**src/rtl/am_envelope_demod.sv**
```systemverilog
// Streaming AM envelope demodulator: rectify, moving-average over 2^LOG2_LEN samples,
// left-align to the DAC width, then optional decimation and leaky-integrator DC removal.
module am_envelope_demod #(
    parameter int IN_W     = 8,
    parameter int OUT_W    = 14,
    parameter int LOG2_LEN = 5,
    parameter int DECIM    = 1,
    parameter int DC_SHIFT = 10
) (
    input  logic             sys_clk,
    input  logic             sys_rst,
    input  logic             in_valid,
    input  logic [IN_W-1:0]  ad_data,
    input  logic             dc_block_en,
    output logic             out_valid,
    output logic [OUT_W-1:0] da_data,
    output logic             env_ready
);

    localparam int LEN = 1 << LOG2_LEN;
    localparam int RW  = IN_W - 1;
    localparam int SW  = RW + LOG2_LEN;
    localparam int DW  = OUT_W + DC_SHIFT;
    localparam int CW  = (DECIM > 1) ? $clog2(DECIM) : 1;
    localparam int FW  = LOG2_LEN + 1;

    // Valid semantics: each stage valid bit marks its data registers as holding a
    // sample this cycle; there is no ready, so every stage advances unconditionally.
    logic                s1_valid, s2_valid, s3_valid;
    logic [RW-1:0]       rect, s1_rect, s1_oldest;
    logic [LOG2_LEN-1:0] wr_ptr, s1_ptr;
    logic [RW-1:0]       buffer [LEN];
    logic [SW-1:0]       sum;
    logic [SW+OUT_W-1:0] sum_wide;
    logic [OUT_W-1:0]    env_next, s3_env;
    logic [DW-1:0]       dc;
    logic [OUT_W-1:0]    dc_int;
    logic signed [DW:0]  dc_diff, dc_step;
    logic [OUT_W+1:0]    blk;
    logic [OUT_W-1:0]    blk_sat;
    logic [CW-1:0]       dec_cnt;
    logic [FW-1:0]       fill;
    logic                unused_bits;

    // Magnitude of a negative sample via the low bits of its two's complement;
    // the most negative code has no positive twin and is clamped.
    always_comb begin
        rect = ad_data[IN_W-1] ? (~ad_data[RW-1:0] + RW'(1)) : ad_data[RW-1:0];
        if (ad_data == {1'b1, {RW{1'b0}}})
            rect = '1;
    end

    // S1: wr_ptr already points past any write still pending in S2, so the
    // oldest-entry read never collides with the previous sample's write.
    always_ff @(posedge sys_clk or posedge sys_rst) begin
        if (sys_rst) begin
            s1_valid  <= 1'b0;
            s1_rect   <= '0;
            s1_oldest <= '0;
            s1_ptr    <= '0;
            wr_ptr    <= '0;
            fill      <= '0;
        end else begin
            s1_valid <= in_valid;
            if (in_valid) begin
                s1_rect   <= rect;
                s1_oldest <= buffer[wr_ptr];
                s1_ptr    <= wr_ptr;
                wr_ptr    <= wr_ptr + LOG2_LEN'(1);
                if (fill != FW'(LEN))
                    fill <= fill + FW'(1);
            end
        end
    end

    always_ff @(posedge sys_clk or posedge sys_rst) begin
        if (sys_rst) begin
            for (int i = 0; i < LEN; i++)
                buffer[i] <= '0;
            sum      <= '0;
            s2_valid <= 1'b0;
        end else begin
            s2_valid <= s1_valid;
            if (s1_valid) begin
                buffer[s1_ptr] <= s1_rect;
                sum            <= sum + SW'(s1_rect) - SW'(s1_oldest);
            end
        end
    end

    // Appending OUT_W zeros and taking the top OUT_W bits left-aligns the sum
    // whether it is wider or narrower than the DAC.
    assign sum_wide = {sum, {OUT_W{1'b0}}};
    assign env_next = sum_wide[SW+OUT_W-1 -: OUT_W];

    always_ff @(posedge sys_clk or posedge sys_rst) begin
        if (sys_rst) begin
            s3_valid <= 1'b0;
            s3_env   <= '0;
        end else begin
            s3_valid <= s2_valid;
            if (s2_valid)
                s3_env <= env_next;
        end
    end

    assign dc_int  = dc[DW-1 -: OUT_W];
    assign dc_diff = $signed({1'b0, s3_env, {DC_SHIFT{1'b0}}}) - $signed({1'b0, dc});
    assign dc_step = dc_diff >>> DC_SHIFT;

    // env - dc_int + mid-scale, two guard bits: top bit = below zero, next = above full scale.
    assign blk = {2'b00, s3_env} + {3'b001, {(OUT_W-1){1'b0}}} - {2'b00, dc_int};
    always_comb begin
        if (blk[OUT_W+1])
            blk_sat = '0;
        else if (blk[OUT_W])
            blk_sat = '1;
        else
            blk_sat = blk[OUT_W-1:0];
    end

    always_ff @(posedge sys_clk or posedge sys_rst) begin
        if (sys_rst) begin
            out_valid <= 1'b0;
            da_data   <= '0;
            dc        <= '0;
            dec_cnt   <= '0;
        end else begin
            out_valid <= 1'b0;
            if (s3_valid) begin
                dc      <= dc + dc_step[DW-1:0];
                dec_cnt <= (dec_cnt == CW'(DECIM - 1)) ? '0 : dec_cnt + CW'(1);
                if (dec_cnt == '0) begin
                    out_valid <= 1'b1;
                    da_data   <= dc_block_en ? blk_sat : s3_env;
                end
            end
        end
    end

    assign env_ready   = (fill == FW'(LEN));
    assign unused_bits = ^{sum_wide[OUT_W-1:0], dc_step[DW]};

endmodule
```
**config.mk**
```make
export PLATFORM = asap7
export DESIGN_NAME = am_envelope_demod
export DESIGN_NICKNAME = d
export VERILOG_FILES = /design/src/rtl/am_envelope_demod.sv
export SDC_FILE = /design/constraint.sdc
export NUM_CORES = 1
export LEC_CHECK = 0
export ABC_AREA = 1
export BUFFER_PORTS_ARGS = -buffer_cell BUFx3_ASAP7_75t_R
export CAP_MARGIN = 20
export CORE_MARGIN = 0.5
export CORE_UTILIZATION = 50
export CORNER = TC
export DETAILED_ROUTE_END_ITERATION = 8
export GPL_TIMING_DRIVEN = 0
export PLACE_DENSITY = 0.68
export REMOVE_ABC_BUFFERS = 1
export SYNTH_ARGS = -nofsm -noshare
export SYNTH_HDL_FRONTEND = slang
export SYNTH_SLANG_ARGS = --single-unit
```
**constraint.sdc**
```tcl
# times in ps, capacitances in fF
create_clock -name sys_clk -period 970 [get_ports sys_clk]
set_input_delay 48.5 -clock sys_clk [delete_from_list [all_inputs] [get_ports sys_clk]]
set_output_delay 48.5 -clock sys_clk [all_outputs]
set_load 1 [all_outputs]
```
# ---- Word level (Yosys, flattened, before mapping)
# Index checks and enable logic that the tools add are counted.
dict set report totals {
  reg_bits 321
  latch_bits 0
  mem_bits_rw 0
  rom_bits 0
  inputBits 12
  out_inout_bits 16
  word_cells 83
  mem_count 0
}
dict set report op_classes {
  addsub 10
  n_mul 0
  div_mod_pow 0
  magnitude_cmp 3
  n_eq_ne 3
  shifts 0
  mux 14
  bitwise_logic 4
  reduce_logical 3
}
# op count
set ops {}
lappend ops {{224-bit bitwise mux} 1}
lappend ops {{14-bit 2-to-1 mux} 3}
lappend ops {{7-bit binary-select mux with 5-bit select} 1}
lappend ops {{7-bit demux with 5-bit select} 1}
lappend ops {{7-bit 2-to-1 mux} 5}
lappend ops {{24-bit by 24-bit subtractor with 25-bit output} 1}
lappend ops {{24-bit adder} 1}
lappend ops {{15-bit by 14-bit subtractor with 16-bit output} 1}
lappend ops {{14-bit by 14-bit adder with 15-bit output (second input constant)} 1}
lappend ops {{12-bit by 7-bit adder with 12-bit output} 1}
lappend ops {{6-bit greater-or-equal comparator (second input constant)} 2}
lappend ops {{5-bit NOT with 6-bit output} 2}
lappend ops {{12-bit by 7-bit subtractor with 12-bit output} 1}
lappend ops {{8-bit equality test (second input constant)} 1}
lappend ops {{7-bit by 1-bit adder with 7-bit output (second input constant)} 1}
lappend ops {{7-bit NOT} 1}
lappend ops {{6-bit by 1-bit adder with 6-bit output (second input constant)} 1}
lappend ops {{6-bit equality test (second input constant)} 1}
lappend ops {{6-bit by 1-bit less-than comparator with 1-bit output (second input constant)} 1}
lappend ops {{6-bit inequality test (second input constant)} 1}
lappend ops {{5-bit by 1-bit adder with 5-bit output (second input constant)} 1}
lappend ops {{2-bit AND reduction} 2}
lappend ops {{1-bit 2-to-1 mux} 3}
lappend ops {{1-bit adder (second input constant)} 1}
lappend ops {{other kinds (2)} 2}

# ---- Logic depth before layout (Yosys ltp)
# Gate-level depths: netlist of the first run.
dict set report depth {
  ltp_word 6
  mapped_depth 22
  depth_no_buf 20
}

# ---- Least setup slack after synthesis of the first run
# Ideal clock, no wire load.
dict set report synth_path {
  path_kind {flip-flop to flip-flop}
  startpoint {reg dc[12]}
  endpoint {reg da_data[5]}
  setup_time_ps 21.6
  arrival_time_ps 574.1
  t_required_ps 948.4
  setup_slack_ps 374.3
  path_stages_with_launch 19
  path_buffers 2
  period_less_slack_ps 595.7
  cell_sequence {DFFASRHQNx1 BUFx6f INVx8 NOR2x1 INVx1 FAx1 AND3x1 OA21x2 AO21x1 AO32x1 AO21x1 AND2x2 OAI22x1 FAx1 NOR2x1 INVx1 AND3x1 BUFx2 AO221x1}
}
dict set report synth_between {
  elab_chain_cells 4
}
# element line
set synth_rtl {}
lappend synth_rtl {{start, declared} 36} ;# logic [DW-1:0] dc;
lappend synth_rtl {{start signal, assigned} 131} ;# dc <= dc + dc_step[DW-1:0];
lappend synth_rtl {{15-bit by 14-bit subtractor with 16-bit output *} 112} ;# assign blk = {2'b00, s3_env} + {3'b001, {(OUT_W-1){1'b0}}} - {2'b00, dc_int};
lappend synth_rtl {{14-bit 2-to-1 mux} 116} ;# else if (blk[OUT_W])
lappend synth_rtl {{14-bit 2-to-1 mux *} 114} ;# if (blk[OUT_W+1])
lappend synth_rtl {{14-bit 2-to-1 mux *} 135} ;# da_data <= dc_block_en ? blk_sat : s3_env;
lappend synth_rtl {{end signal, assigned} 135}
lappend synth_rtl {{end, declared} 16} ;# output logic [OUT_W-1:0] da_data,
# Every way passes the cells marked *; elsewhere a longest branch is shown, timed or not.
# A chain may end at the register's enable or synchronous reset.

# ---- Worst setup path after layout of the first run
dict set report layout_path {
  startpoint {reg s1_rect[2]}
  endpoint {reg sum[11]}
}
dict set report layout_between {
  elab_chain_cells 2
}
# element line
set layout_rtl {}
lappend layout_rtl {{start, declared} 30} ;# logic [RW-1:0] rect, s1_rect, s1_oldest;
lappend layout_rtl {{start signal, assigned} 66} ;# s1_rect <= rect;
lappend layout_rtl {{12-bit by 7-bit adder with 12-bit output} 86} ;# sum <= sum + SW'(s1_rect) - SW'(s1_oldest);
lappend layout_rtl {{12-bit by 7-bit subtractor with 12-bit output} 86}
lappend layout_rtl {{end signal, assigned} 86}
lappend layout_rtl {{end, declared} 33} ;# logic [SW-1:0] sum;
# No other way between the ends.

==> impl_results.rst, run 1 <==
.. list-table::
   :header-rows: 1

   * - Metric
     - Value
   * - Status
     - finished, final reports clean
   * - Cell taking the most area after synthesis
     - DFFASRHQNx1_ASAP7_75t_R
   * - WS Path Type
     - flop to flop
   * - Kind of end point of the critical path
     - flop
   * - Design Power
     - 3.10 mW
   * - H-tree depth
     - 1
   * - Vias in the first global route
     - 18,200
   * - Worst Hold Class
     - input pin to flop
   * - Post-cts sizing count
     - 0
   * - Buffer depth of the longest clock path
     - 3
   * - Tmin final
     - 760 ps
   * - DP Cell Count
     - 2,610
   * - Leakage dissipation
     - 200 nW
   * - TritonCTS Buffers
     - 20
   * - Critical path required time
     - 1042 ps
   * - Layout area overhead
     - 9.31%
   * - Delay contributed by the slowest stage of the critical path
     - 153 ps
   * - Post-DR vias/cell
     - 7.54
   * - Insertion delay of the later-clocked pin in the worst-skew pair
     - 96 ps
   * - Cells after synthesis
     - 2,195
   * - Pins Over Slew Limit
     - 0
   * - Port buffer count
     - 27
   * - Number of hold-slack violations in the final timing report
     - 0
   * - Bufs and invs on worst path
     - 4
   * - Vert. Die Dim
     - 25.3 µm
   * - Number of violations of the max-capacitance limit
     - 0
   * - Count of state elements after synthesis
     - 320
   * - Leading post-synthesis cells by instance count
     - DFFASRHQNx1_ASAP7_75t_R (320), AO21x1_ASAP7_75t_R (285), INVx1_ASAP7_75t_R (271), NAND2x1_ASAP7_75t_R (269), NOR2x1_ASAP7_75t_R (264)
   * - FF/Latch Area
     - 121 µm²
   * - Mapped Area
     - 295 µm²
   * - Floorplan row count
     - 89
   * - Final instance count without filler cells
     - 2,664
   * - Fraction of synthesis flops using an asynchronous set or reset pin
     - 1.00
   * - Detailed-routed wire length on M4
     - 533 µm
   * - IR drop worst, VDD
     - 2880 µV
   * - Die ar.
     - 640 µm²
   * - Number of nets in the layout
     - 2,507
   * - Count of filler cells inserted in the layout
     - 3,050
   * - Cell-by-cell listing of the critical path
     - INVx1, FAx1, INVx1, FAx1, FAx1, FAx1, INVx1, NAND2x1, AO22x1, INVx1, AND3x1, NAND2x1, AO21x1, AND3x1, XNOR2x2
   * - Average cell area after synthesis
     - 0.135 µm²
   * - Clock-pin slew on the worst setup and hold paths
     - 16 ps
   * - Kind of start point of the critical path
     - flop
   * - Gp weighted congestion
     - 0.574
   * - Core area
     - 583 µm²
   * - Worst-path maximum fanout
     - 18
   * - TritonCTS clock tree
     - built
   * - Drc violations
     - 0
   * - Setup slack after layout
     - 210 ps
   * - Largest net degree at the start of global routing
     - 56
   * - Area of the multi-input gates
     - 152 µm²
   * - Via total after detailed routing
     - 20,100
   * - Cell area power density
     - 9590 nW/µm²
   * - Count of distinct cell types in the synthesized netlist
     - 43
   * - Clock Skew
     - 9.53 ps
   * - Max Clock Freq
     - 1320 MHz
   * - Transition time at the pin with the least slew margin
     - 305 ps
   * - Average wire length per cell after detail routing
     - 2.40 µm
   * - Library cell used as clock root buffer
     - BUFx8_ASAP7_75t_R
   * - Library cell with the highest instance count after synthesis
     - DFFASRHQNx1_ASAP7_75t_R
   * - Sequential fraction of the synthesis area
     - 0.411
   * - HPWL after detailed placement
     - 4430 µm
   * - Antenna viol nets, final
     - 0
   * - Highest metal layer with signal wires
     - M6
   * - Setup repair after global routing missed its margin
     - false
   * - Synthesis warning total
     - 1
   * - Cell family with the largest share of critical-path delay
     - buffers and inverters
   * - Post-route clock period utilization
     - 0.783
   * - Floorplan die width
     - 25.3 µm
   * - Area share of the leading cell type in the synthesized netlist
     - 0.411
   * - Top flip-flop cell by instance count after synthesis
     - DFFASRHQNx1_ASAP7_75t_R
   * - Wirelength, routed
     - 6380 µm
   * - Initial cell density of the core
     - 0.507
   * - GRT overflow
     - 0
   * - Slew margin rel.
     - 0.0484
   * - Arrival time reported for the critical path endpoint
     - 831 ps
   * - Top post-synthesis cells by area
     - DFFASRHQNx1_ASAP7_75t_R (41%), AO21x1_ASAP7_75t_R (8.4%), NAND2x1_ASAP7_75t_R (8.0%), NOR2x1_ASAP7_75t_R (7.8%), OA21x2_ASAP7_75t_R (6.0%)
   * - M3 wire length
     - 3480 µm
   * - Layout cell share with drive strength beyond 1
     - 0.179
   * - Worst path slowest cell
     - DFFASRHQNx1_ASAP7_75t_R
   * - Endpoints failing setup
     - 0
   * - N_diodes
     - 0
   * - Num ports
     - 28
   * - Global-route wire length before repair
     - 9890 µm
   * - Length of the first detailed-routing pass in iterations
     - 4
   * - Worst Setup Slack post-DPL
     - 225 ps
   * - Count of clock tree sinks
     - 320
   * - Drt first-iter violations
     - 485
   * - Wl on M2
     - 2230 µm
   * - Gr usage total
     - 0.120
final timing paths:
kind                                  from  slack [ps]           to  cells past startpoint
max in group asynchronous          sys_rst         730   buffer[18]                      7
min in group asynchronous          sys_rst           5  da_data[12]                      4
worst max-delay path            s1_rect[2]         210      sum[11]                     15
worst min-delay path              in_valid           4   s1_rect[6]                      3
worst min register to register  da_data[0]          58   da_data[0]                      1
worst max register to register  s1_rect[2]         210      sum[11]                     15
power breakdown:
group | switching (mW) | total (mW) | internal (mW)
logic | 1.06 | 1.96 | 0.901
registers | 0.174 | 0.810 | 0.636
clock network | 0.149 | 0.324 | 0.175
total | 1.38 | 3.10 | 1.71
stage by stage:
stage	area (µm²)	hold slack (ps)	TNS [ps]	utilization
final	323	4.26	0	0.554
after global routing	323	0.589	0	0.554
after CTS	323	0.722	0	0.554
after detailed placement	312	58.4	0	0.536
after global placement	307	58.0	-78041	0.527
after floorplan	300	38.1	0	-
routing by layer:
| layer | up-vias | global-route usage |
|---|---|---|
| M7 | - | 0 |
| M6 | 0 | 0 |
| M2 | 11600 | 0.276 |
| M4 | 92 | 0.0138 |
| M1 | 7326 | - |
| M5 | 2 | 0.0171 |
| M3 | 1095 | 0.274 |
worst register-to-register path: cells and delay by family (launching register included):
kind	cells	stage delay, ps
AOI/OAI and AO/OA	2	54
xor gates and xnor gates	1	29
adders and majority gates	4	200
buffers and inverters	4	223
DFF	1	153
and+or+nand+nor	4	76
layout make-up:
| class | instances | share of cell area |
|---|---|---|
| Inverter | 281 | 0.0392 |
| Clock inverter | 5 | 0.00379 |
| Timing Repair Buffer | 63 | 0.0277 |
| Sequential cell | 320 | 0.376 |
| Clock buffer | 30 | 0.0244 |
| Tap cell | 178 | 0.0161 |
| Tie cell | 320 | 0.0433 |
| Multi-Input combinational cell | 1467 | 0.470 |
state kept, by name, summed over array words and instances, names as in the netlist, 5 cells and up:
| name | flops |
|---|---|
| s1_ptr | 5 |
| fill | 6 |
| da_data | 14 |
| s1_rect | 7 |
| s1_oldest | 7 |
| s3_env | 12 |
| sum | 12 |
| dc | 24 |
| buffer | 224 |
| wr_ptr | 5 |
what timing repair did:
action | in CTS | in global routing
setup buffers | 0 | 0
endpoints found under the hold margin | 43 | 0
hold buffers | 17 | 0
setup endpoints to repair | 0 | 0
logic make-up (layout without fill, tap and decap cells):
group,Yosys count,in the layout,synth area share
and+or+nand+nor,643,643,0.198
buffers and inverters,407,379,0.0756
xor gates and xnor gates,82,82,0.0446
other,1,320,0.000148
AOI/OAI and AO/OA,719,719,0.255
DFF,320,320,0.411
adders and majority gates,23,23,0.0156
cells in the final DEF (no fill, tap or decap), types with 9 or more instances in the layout:
| master | netlist | layout |
|---|---|---|
| XOR2x2_ASAP7_75t_R | 58 | 58 |
| AO21x1_ASAP7_75t_R | 285 | 285 |
| OR2x2_ASAP7_75t_R | 9 | 9 |
| OA211x2_ASAP7_75t_R | 24 | 24 |
| NAND3x1_ASAP7_75t_R | 12 | 12 |
| BUFx3_ASAP7_75t_R | 1 | 27 |
| TIEHIx1_ASAP7_75t_R | 1 | 320 |
| DFFASRHQNx1_ASAP7_75t_R | 320 | 320 |
| INVx2_ASAP7_75t_R | 7 | 10 |
| AO221x1_ASAP7_75t_R | 44 | 44 |
| NAND2x1_ASAP7_75t_R | 269 | 269 |
| XNOR2x2_ASAP7_75t_R | 23 | 23 |
| OAI21x1_ASAP7_75t_R | 83 | 83 |
| NOR2x1_ASAP7_75t_R | 264 | 264 |
| FAx1_ASAP7_75t_R | 22 | 22 |
| OA21x2_ASAP7_75t_R | 173 | 173 |
| BUFx16f_ASAP7_75t_R | 0 | 19 |
| AOI21x1_ASAP7_75t_R | 72 | 72 |
| BUFx2_ASAP7_75t_R | 117 | 17 |
| OR3x1_ASAP7_75t_R | 13 | 13 |
| AND3x1_ASAP7_75t_R | 22 | 22 |
| BUFx10_ASAP7_75t_R | 0 | 9 |
| AND2x2_ASAP7_75t_R | 33 | 33 |
| INVx1_ASAP7_75t_R | 271 | 267 |
| OAI22x1_ASAP7_75t_R | 9 | 9 |
Power figures use the tool's default switching activity.
==> inputs of run 2 (changes only) <==
--- a/config.mk
+++ b/config.mk
@@ -13,7 +13,7 @@
 export CORNER = TC
 export DETAILED_ROUTE_END_ITERATION = 8
 export GPL_TIMING_DRIVEN = 0
-export PLACE_DENSITY = 0.68
+export PLACE_DENSITY = 0.7
 export REMOVE_ABC_BUFFERS = 1
 export SYNTH_ARGS = -nofsm -noshare
 export SYNTH_HDL_FRONTEND = slang
==> constraint.sdc (replaced) <==
# times in ps, capacitances in fF
create_clock -name sys_clk -period 690 [get_ports sys_clk]
set_input_delay 34.5 -clock sys_clk [delete_from_list [all_inputs] [get_ports sys_clk]]
set_output_delay 34.5 -clock sys_clk [all_outputs]
set_load 1 [all_outputs]
==> impl_results.rst, run 2 (synthesized netlist as in run 1, its figures left out) <==
.. list-table::
   :header-rows: 1

   * - Metric
     - Value
   * - Critical path required time
     - 761 ps
   * - Slew margin rel.
     - 0.0101
   * - Gr usage total
     - 0.119
   * - Insertion delay of the later-clocked pin in the worst-skew pair
     - 98 ps
   * - H-tree depth
     - 1
   * - DP Cell Count
     - 2,612
   * - Average wire length per cell after detail routing
     - 2.37 µm
   * - Max Clock Freq
     - 1510 MHz
   * - Kind of start point of the critical path
     - flop
   * - Vert. Die Dim
     - 25.3 µm
   * - Drc violations
     - 0
   * - Count of filler cells inserted in the layout
     - 2,970
   * - TritonCTS clock tree
     - built
   * - Detailed-routed wire length on M4
     - 569 µm
   * - GRT overflow
     - 0
   * - Port buffer count
     - 27
   * - IR drop worst, VDD
     - 4350 µV
   * - Number of violations of the max-capacitance limit
     - 0
   * - Leakage dissipation
     - 202 nW
   * - Largest net degree at the start of global routing
     - 59
   * - Wirelength, routed
     - 6370 µm
   * - Vias in the first global route
     - 17,900
   * - Initial cell density of the core
     - 0.507
   * - M3 wire length
     - 3430 µm
   * - Library cell used as clock root buffer
     - BUFx8_ASAP7_75t_R
   * - Transition time at the pin with the least slew margin
     - 317 ps
   * - Tmin final
     - 661 ps
   * - HPWL after detailed placement
     - 4390 µm
   * - Flip-flop count of the largest register, all copies and words added
     - 224
   * - Post-route clock period utilization
     - 0.957
   * - Floorplan die width
     - 25.3 µm
   * - Commonest cells after routing, fill and taps aside
     - DFFASRHQNx1_ASAP7_75t_R (320), TIEHIx1_ASAP7_75t_R (320), AO21x1_ASAP7_75t_R (285)
   * - Gp weighted congestion
     - 0.589
   * - Top reg by flops
     - buffer
   * - WS Path Type
     - flop to flop
   * - Worst-path maximum fanout
     - 18
   * - Final instance count without filler cells
     - 2,692
   * - Count of clock tree sinks
     - 320
   * - Cell area power density
     - 13,400 nW/µm²
   * - Antenna viol nets, final
     - 0
   * - TritonCTS Buffers
     - 20
   * - Floorplan row count
     - 89
   * - Worst hold slack
     - 4.51 ps
   * - Layout area overhead
     - 9.91%
   * - Design Power
     - 4.34 mW
   * - Largest registers
     - buffer (224), dc (24), da_data (14)
   * - N_diodes
     - 0
   * - Post-DR vias/cell
     - 7.52
   * - Setup repair after global routing missed its margin
     - false
   * - Die ar.
     - 640 µm²
   * - Num ports
     - 28
   * - Via total after detailed routing
     - 20,300
   * - Clock Skew
     - 13.4 ps
   * - Kind of end point of the critical path
     - flop
   * - Endpoints failing setup
     - 0
   * - Layout cell share with drive strength beyond 1
     - 0.189
   * - Cell depth of the worst hold path
     - 3
   * - Worst-case reg-to-reg path depth
     - 15
   * - Wl on M2
     - 2260 µm
   * - Number of nets in the layout
     - 2,536
   * - Clock-pin slew on the worst setup and hold paths
     - 17 ps
   * - Buffer depth of the longest clock path
     - 3
   * - Global-route wire length before repair
     - 9850 µm
   * - Length of the first detailed-routing pass in iterations
     - 4
   * - Status
     - finished, final reports clean
   * - Drt first-iter violations
     - 502
   * - Arrival time reported for the critical path endpoint
     - 732 ps
   * - Pins Over Slew Limit
     - 0
   * - Core area
     - 583 µm²
   * - Worst Hold Class
     - input pin to flop
   * - Number of hold-slack violations in the final timing report
     - 0
-- run 2: changes by cell type in the layout (fill, tap and decap cells not counted), moves of 2 or more --
cell                change
BUFx10_ASAP7_75t_R      -3
BUFx2_ASAP7_75t_R      +14
BUFx3_ASAP7_75t_R      +13
BUFx6f_ASAP7_75t_R      +2
INVx4_ASAP7_75t_R       +3
-- run 2: worst paths after layout --
kind                            slack (ps)     endpoint        start
worst max-delay path                    29      sum[11]   s1_rect[1]
worst min-delay path                     5  da_data[13]  dc_block_en
worst max register to register          29      sum[11]   s1_rect[1]
worst min register to register          57   da_data[0]   da_data[0]
max in group asynchronous              527   buffer[28]      sys_rst
min in group asynchronous               10   s3_env[11]      sys_rst
-- run 2: routing by layer --
| metal | share of wire | track usage | vias up |
|---|---|---|---|
| M1 | - | - | 7381 |
| M2 | 0.36 | 0.283 | 11500 |
| M3 | 0.54 | 0.267 | 1261 |
| M4 | 0.089 | 0.0140 | 84 |
| M5 | 0.017 | 0.0135 | 0 |
| M6 | 0 | 0 | 0 |
| M7 | 0 | 0 | - |
-- run 2: per-stage QoR --
step                TNS (ps)  setup WS, ps  instance area (µm²)   util
finish                     0          29.4                  325  0.557
CTS                        0          4.59                  323  0.555
floorplan             -75584          -232                  300      -
detailed placement      -242         -38.7                  312  0.536
global placement     -164039          -622                  307  0.527
global route               0          8.01                  325  0.557
-- run 2: report_power, final --
part           switching (mW)  leakage [nW]  internal (mW)
Clock                   0.210          12.1          0.219
Sequential              0.246          54.3          0.894
Combinational            1.49           135           1.28
-- run 2: final cells by class --
type / instances / area, µm² / share of cell area
Multi-Input combinational cell: 1467 / 152 / 0.468
Sequential cell: 320 / 121 / 0.374
Tie cell: 320 / 14.0 / 0.0431
Inverter: 281 / 12.7 / 0.0390
Timing Repair Buffer: 92 / 11.1 / 0.0343
Clock buffer: 25 / 6.88 / 0.0212
Tap cell: 178 / 5.19 / 0.0160
Clock inverter: 9 / 1.71 / 0.00525
-- run 2: repair_timing --
item | in CTS | in global routing
setup buffers | 3 | 12
endpoints found under the hold margin | 68 | 0
hold buffers | 31 | 0
pin swaps | 0 | 1
resized for setup | 3 | 1
endpoints found under the setup margin | 12 | 5
-- run 2: critical path, cell delays in order (launching register included) --
cell,delay [ps]
DFFASRHQNx1_ASAP7_75t_R,170
FAx1_ASAP7_75t_R,86
INVx1_ASAP7_75t_R,23
FAx1_ASAP7_75t_R,35
FAx1_ASAP7_75t_R,34
FAx1_ASAP7_75t_R,48
FAx1_ASAP7_75t_R,31
INVx1_ASAP7_75t_R,25
NAND2x1_ASAP7_75t_R,15
AO22x1_ASAP7_75t_R,32
INVx1_ASAP7_75t_R,10
AND3x1_ASAP7_75t_R,31
NAND2x1_ASAP7_75t_R,11
AO21x1_ASAP7_75t_R,22
AND3x1_ASAP7_75t_R,18
XNOR2x2_ASAP7_75t_R,29
==> inputs of run 3 (changes only) <==
--- a/config.mk
+++ b/config.mk
@@ -9,11 +9,10 @@
 export BUFFER_PORTS_ARGS = -buffer_cell BUFx3_ASAP7_75t_R
 export CAP_MARGIN = 20
 export CORE_MARGIN = 0.5
-export CORE_UTILIZATION = 50
+export CORE_UTILIZATION = 25
 export CORNER = TC
 export DETAILED_ROUTE_END_ITERATION = 8
 export GPL_TIMING_DRIVEN = 0
-export PLACE_DENSITY = 0.7
 export REMOVE_ABC_BUFFERS = 1
 export SYNTH_ARGS = -nofsm -noshare
 export SYNTH_HDL_FRONTEND = slang
==> impl_results.rst, run 3 (synthesized netlist as in run 1, its figures left out) <==
.. list-table::
   :header-rows: 1

   * - Metric
     - Value
   * - Arrival time reported for the critical path endpoint
     - 745 ps
   * - Startpoint of the worst hold path
     - ad_data[5]
   * - Cell-by-cell listing of the critical path
     - INVx1, FAx1, AND3x1, OA21x2, AO21x1, AO32x1, AO21x1, AND2x2, OAI22x1, FAx1, NAND2x1, NAND2x1, INVx1, OAI21x1, AO21x1, AO21x1
   * - Commonest cells after routing, fill and taps aside
     - DFFASRHQNx1_ASAP7_75t_R (320), TIEHIx1_ASAP7_75t_R (320), AO21x1_ASAP7_75t_R (285)
   * - Insertion delay of the later-clocked pin in the worst-skew pair
     - 95 ps
   * - Layout cell share with drive strength beyond 1
     - 0.190
   * - Gp weighted congestion
     - 0.561
   * - Clock Skew
     - 10.2 ps
   * - Port buffer count
     - 27
   * - Global-route wire length before repair
     - 9990 µm
   * - Wl on M2
     - 2760 µm
   * - Cell area power density
     - 13,200 nW/µm²
   * - Number of hold-slack violations in the final timing report
     - 0
   * - Gr usage total
     - 0.0622
   * - Core area
     - 1180 µm²
   * - Floorplan row count
     - 127
   * - TritonCTS clock tree
     - built
   * - Leakage dissipation
     - 202 nW
   * - TritonCTS Buffers
     - 19
   * - Design Power
     - 4.32 mW
   * - Initial cell density of the core
     - 0.251
   * - Detailed-routed wire length on M4
     - 449 µm
   * - Average wire length per cell after detail routing
     - 2.32 µm
   * - Post-route clock period utilization
     - 0.952
   * - Count of clock tree sinks
     - 320
   * - N_diodes
     - 0
   * - Cell area after layout
     - 328 µm²
   * - Final instance count without filler cells
     - 2,834
   * - Aggregate negative setup slack
     - 0 ps
   * - Library cell used as clock root buffer
     - BUFx8_ASAP7_75t_R
   * - HPWL after detailed placement
     - 4520 µm
   * - Flip-flop count of the largest register, all copies and words added
     - 224
   * - M3 wire length
     - 3270 µm
   * - Length of the first detailed-routing pass in iterations
     - 4
   * - Die ar.
     - 1250 µm²
   * - Layout area overhead
     - 11.2%
   * - Proportion of power drawn by combinational gates
     - 0.641
   * - Floorplan die width
     - 35.4 µm
   * - Largest net degree at the start of global routing
     - 59
   * - Launch point of the worst reg-to-reg path
     - dc[13]
   * - Worst path slowest cell
     - FAx1_ASAP7_75t_R
   * - DP Cell Count
     - 2,750
   * - Wirelength, routed
     - 6560 µm
   * - Vias in the first global route
     - 17,300
   * - Critical path required time
     - 778 ps
   * - Pins Over Slew Limit
     - 0
   * - Kind of end point of the critical path
     - flop
   * - Worst Hold Class
     - input pin to flop
   * - Cell Area, Placed
     - 316 µm²
   * - Number of nets in the layout
     - 2,537
   * - Vert. Die Dim
     - 35.4 µm
   * - Crit path top cell by count
     - AO21x1_ASAP7_75t_R
   * - Clock group share of total power
     - 0.098
   * - Sw Ratio
     - 0.448
   * - Endpoints failing setup
     - 0
   * - Status
     - finished, final reports clean
   * - Via total after detailed routing
     - 19,900
   * - Reg power frac
     - 0.262
   * - Drc violations
     - 0
   * - GRT overflow
     - 0
   * - Critical Path Start
     - dc[13]
   * - H-tree depth
     - 1
   * - Post-DR vias/cell
     - 7.02
   * - IR drop worst, VDD
     - 3800 µV
   * - Slew margin rel.
     - 0.0568
   * - Clock-pin slew on the worst setup and hold paths
     - 18 ps
   * - Largest registers
     - buffer (224), dc (24), da_data (14)
   * - WS Path Type
     - flop to flop
   * - Setup slack after layout
     - 33.4 ps
   * - Number of violations of the max-capacitance limit
     - 0
   * - Cell family with the largest share of critical-path delay
     - compound AO/OA/AOI/OAI gates
   * - Max Clock Freq
     - 1520 MHz
   * - Core utilization of the finished layout
     - 0.279
   * - Switching power of the nets
     - 1.93 mW
   * - Bufs and invs on worst path
     - 2
   * - Worst hold slack
     - 8.29 ps
   * - Transition time at the pin with the least slew margin
     - 302 ps
   * - Drt first-iter violations
     - 470
   * - Antenna viol nets, final
     - 0
   * - Worst-path maximum fanout
     - 11
   * - Setup repair after global routing missed its margin
     - false
   * - Worst Setup Slack post-DPL
     - -51.2 ps
   * - Internal power contribution
     - 2.38 mW
   * - Tmin final
     - 657 ps
   * - Buffer depth of the longest clock path
     - 3
   * - Top reg by flops
     - buffer
   * - Delay contributed by the slowest stage of the critical path
     - 94 ps
   * - Kind of start point of the critical path
     - flop
   * - Num ports
     - 28
## run 3: final timing paths
path / endpoint / slack, ps / cells after the start
worst min-delay path: s1_rect[5] / 8 / 5
worst min register to register: da_data[0] / 58 / 1
min in group asynchronous: da_data[10] / 12 / 6
worst max-delay path: da_data[12] / 33 / 16
worst max register to register: da_data[12] / 33 / 16
max in group asynchronous: wr_ptr[1] / 497 / 8
## run 3: final cells by class
cell class	count	area, µm²
Fill cell	5260	847
Multi-Input combinational cell	1467	152
Sequential cell	320	121
Tie cell	320	14.0
Inverter	281	12.7
Timing Repair Buffer	94	11.6
Tap cell	318	9.27
Clock buffer	27	6.87
Clock inverter	7	0.948
## run 3: worst min-delay path, stage by stage
cell and delay, ps:
BUFx2_ASAP7_75t_R 13, BUFx3_ASAP7_75t_R 15, OR3x1_ASAP7_75t_R 13, AND2x2_ASAP7_75t_R 30
AOI22x1_ASAP7_75t_R 12
## run 3: what timing repair did
item                                    in CTS  in global routing
endpoints found under the hold margin       63                  0
pin swaps                                    0                  2
endpoints found under the setup margin      12                  4
setup buffers                                3                 11
hold buffers                                32                  0
resized for setup                            3                  0
## run 3: power by group through the flow
stage | clock (mW) | sequential, mW | combinational [mW]
finish | 0.421 | 1.13 | 2.77
global route | 0.442 | 1.15 | 2.91
CTS | 0.425 | 1.14 | 2.75
detailed placement | 0 | 1.16 | 2.73
global placement | 0 | 1.19 | 2.68
floorplan | 0 | 1.14 | 2.39
## run 3: metal layers
layer / track usage / part of all wire
M6: 0 / 0
M4: 0.00907 / 0.068
M5: 0.00679 / 0.012
M2: 0.159 / 0.42
M7: 0 / 0
M3: 0.127 / 0.50
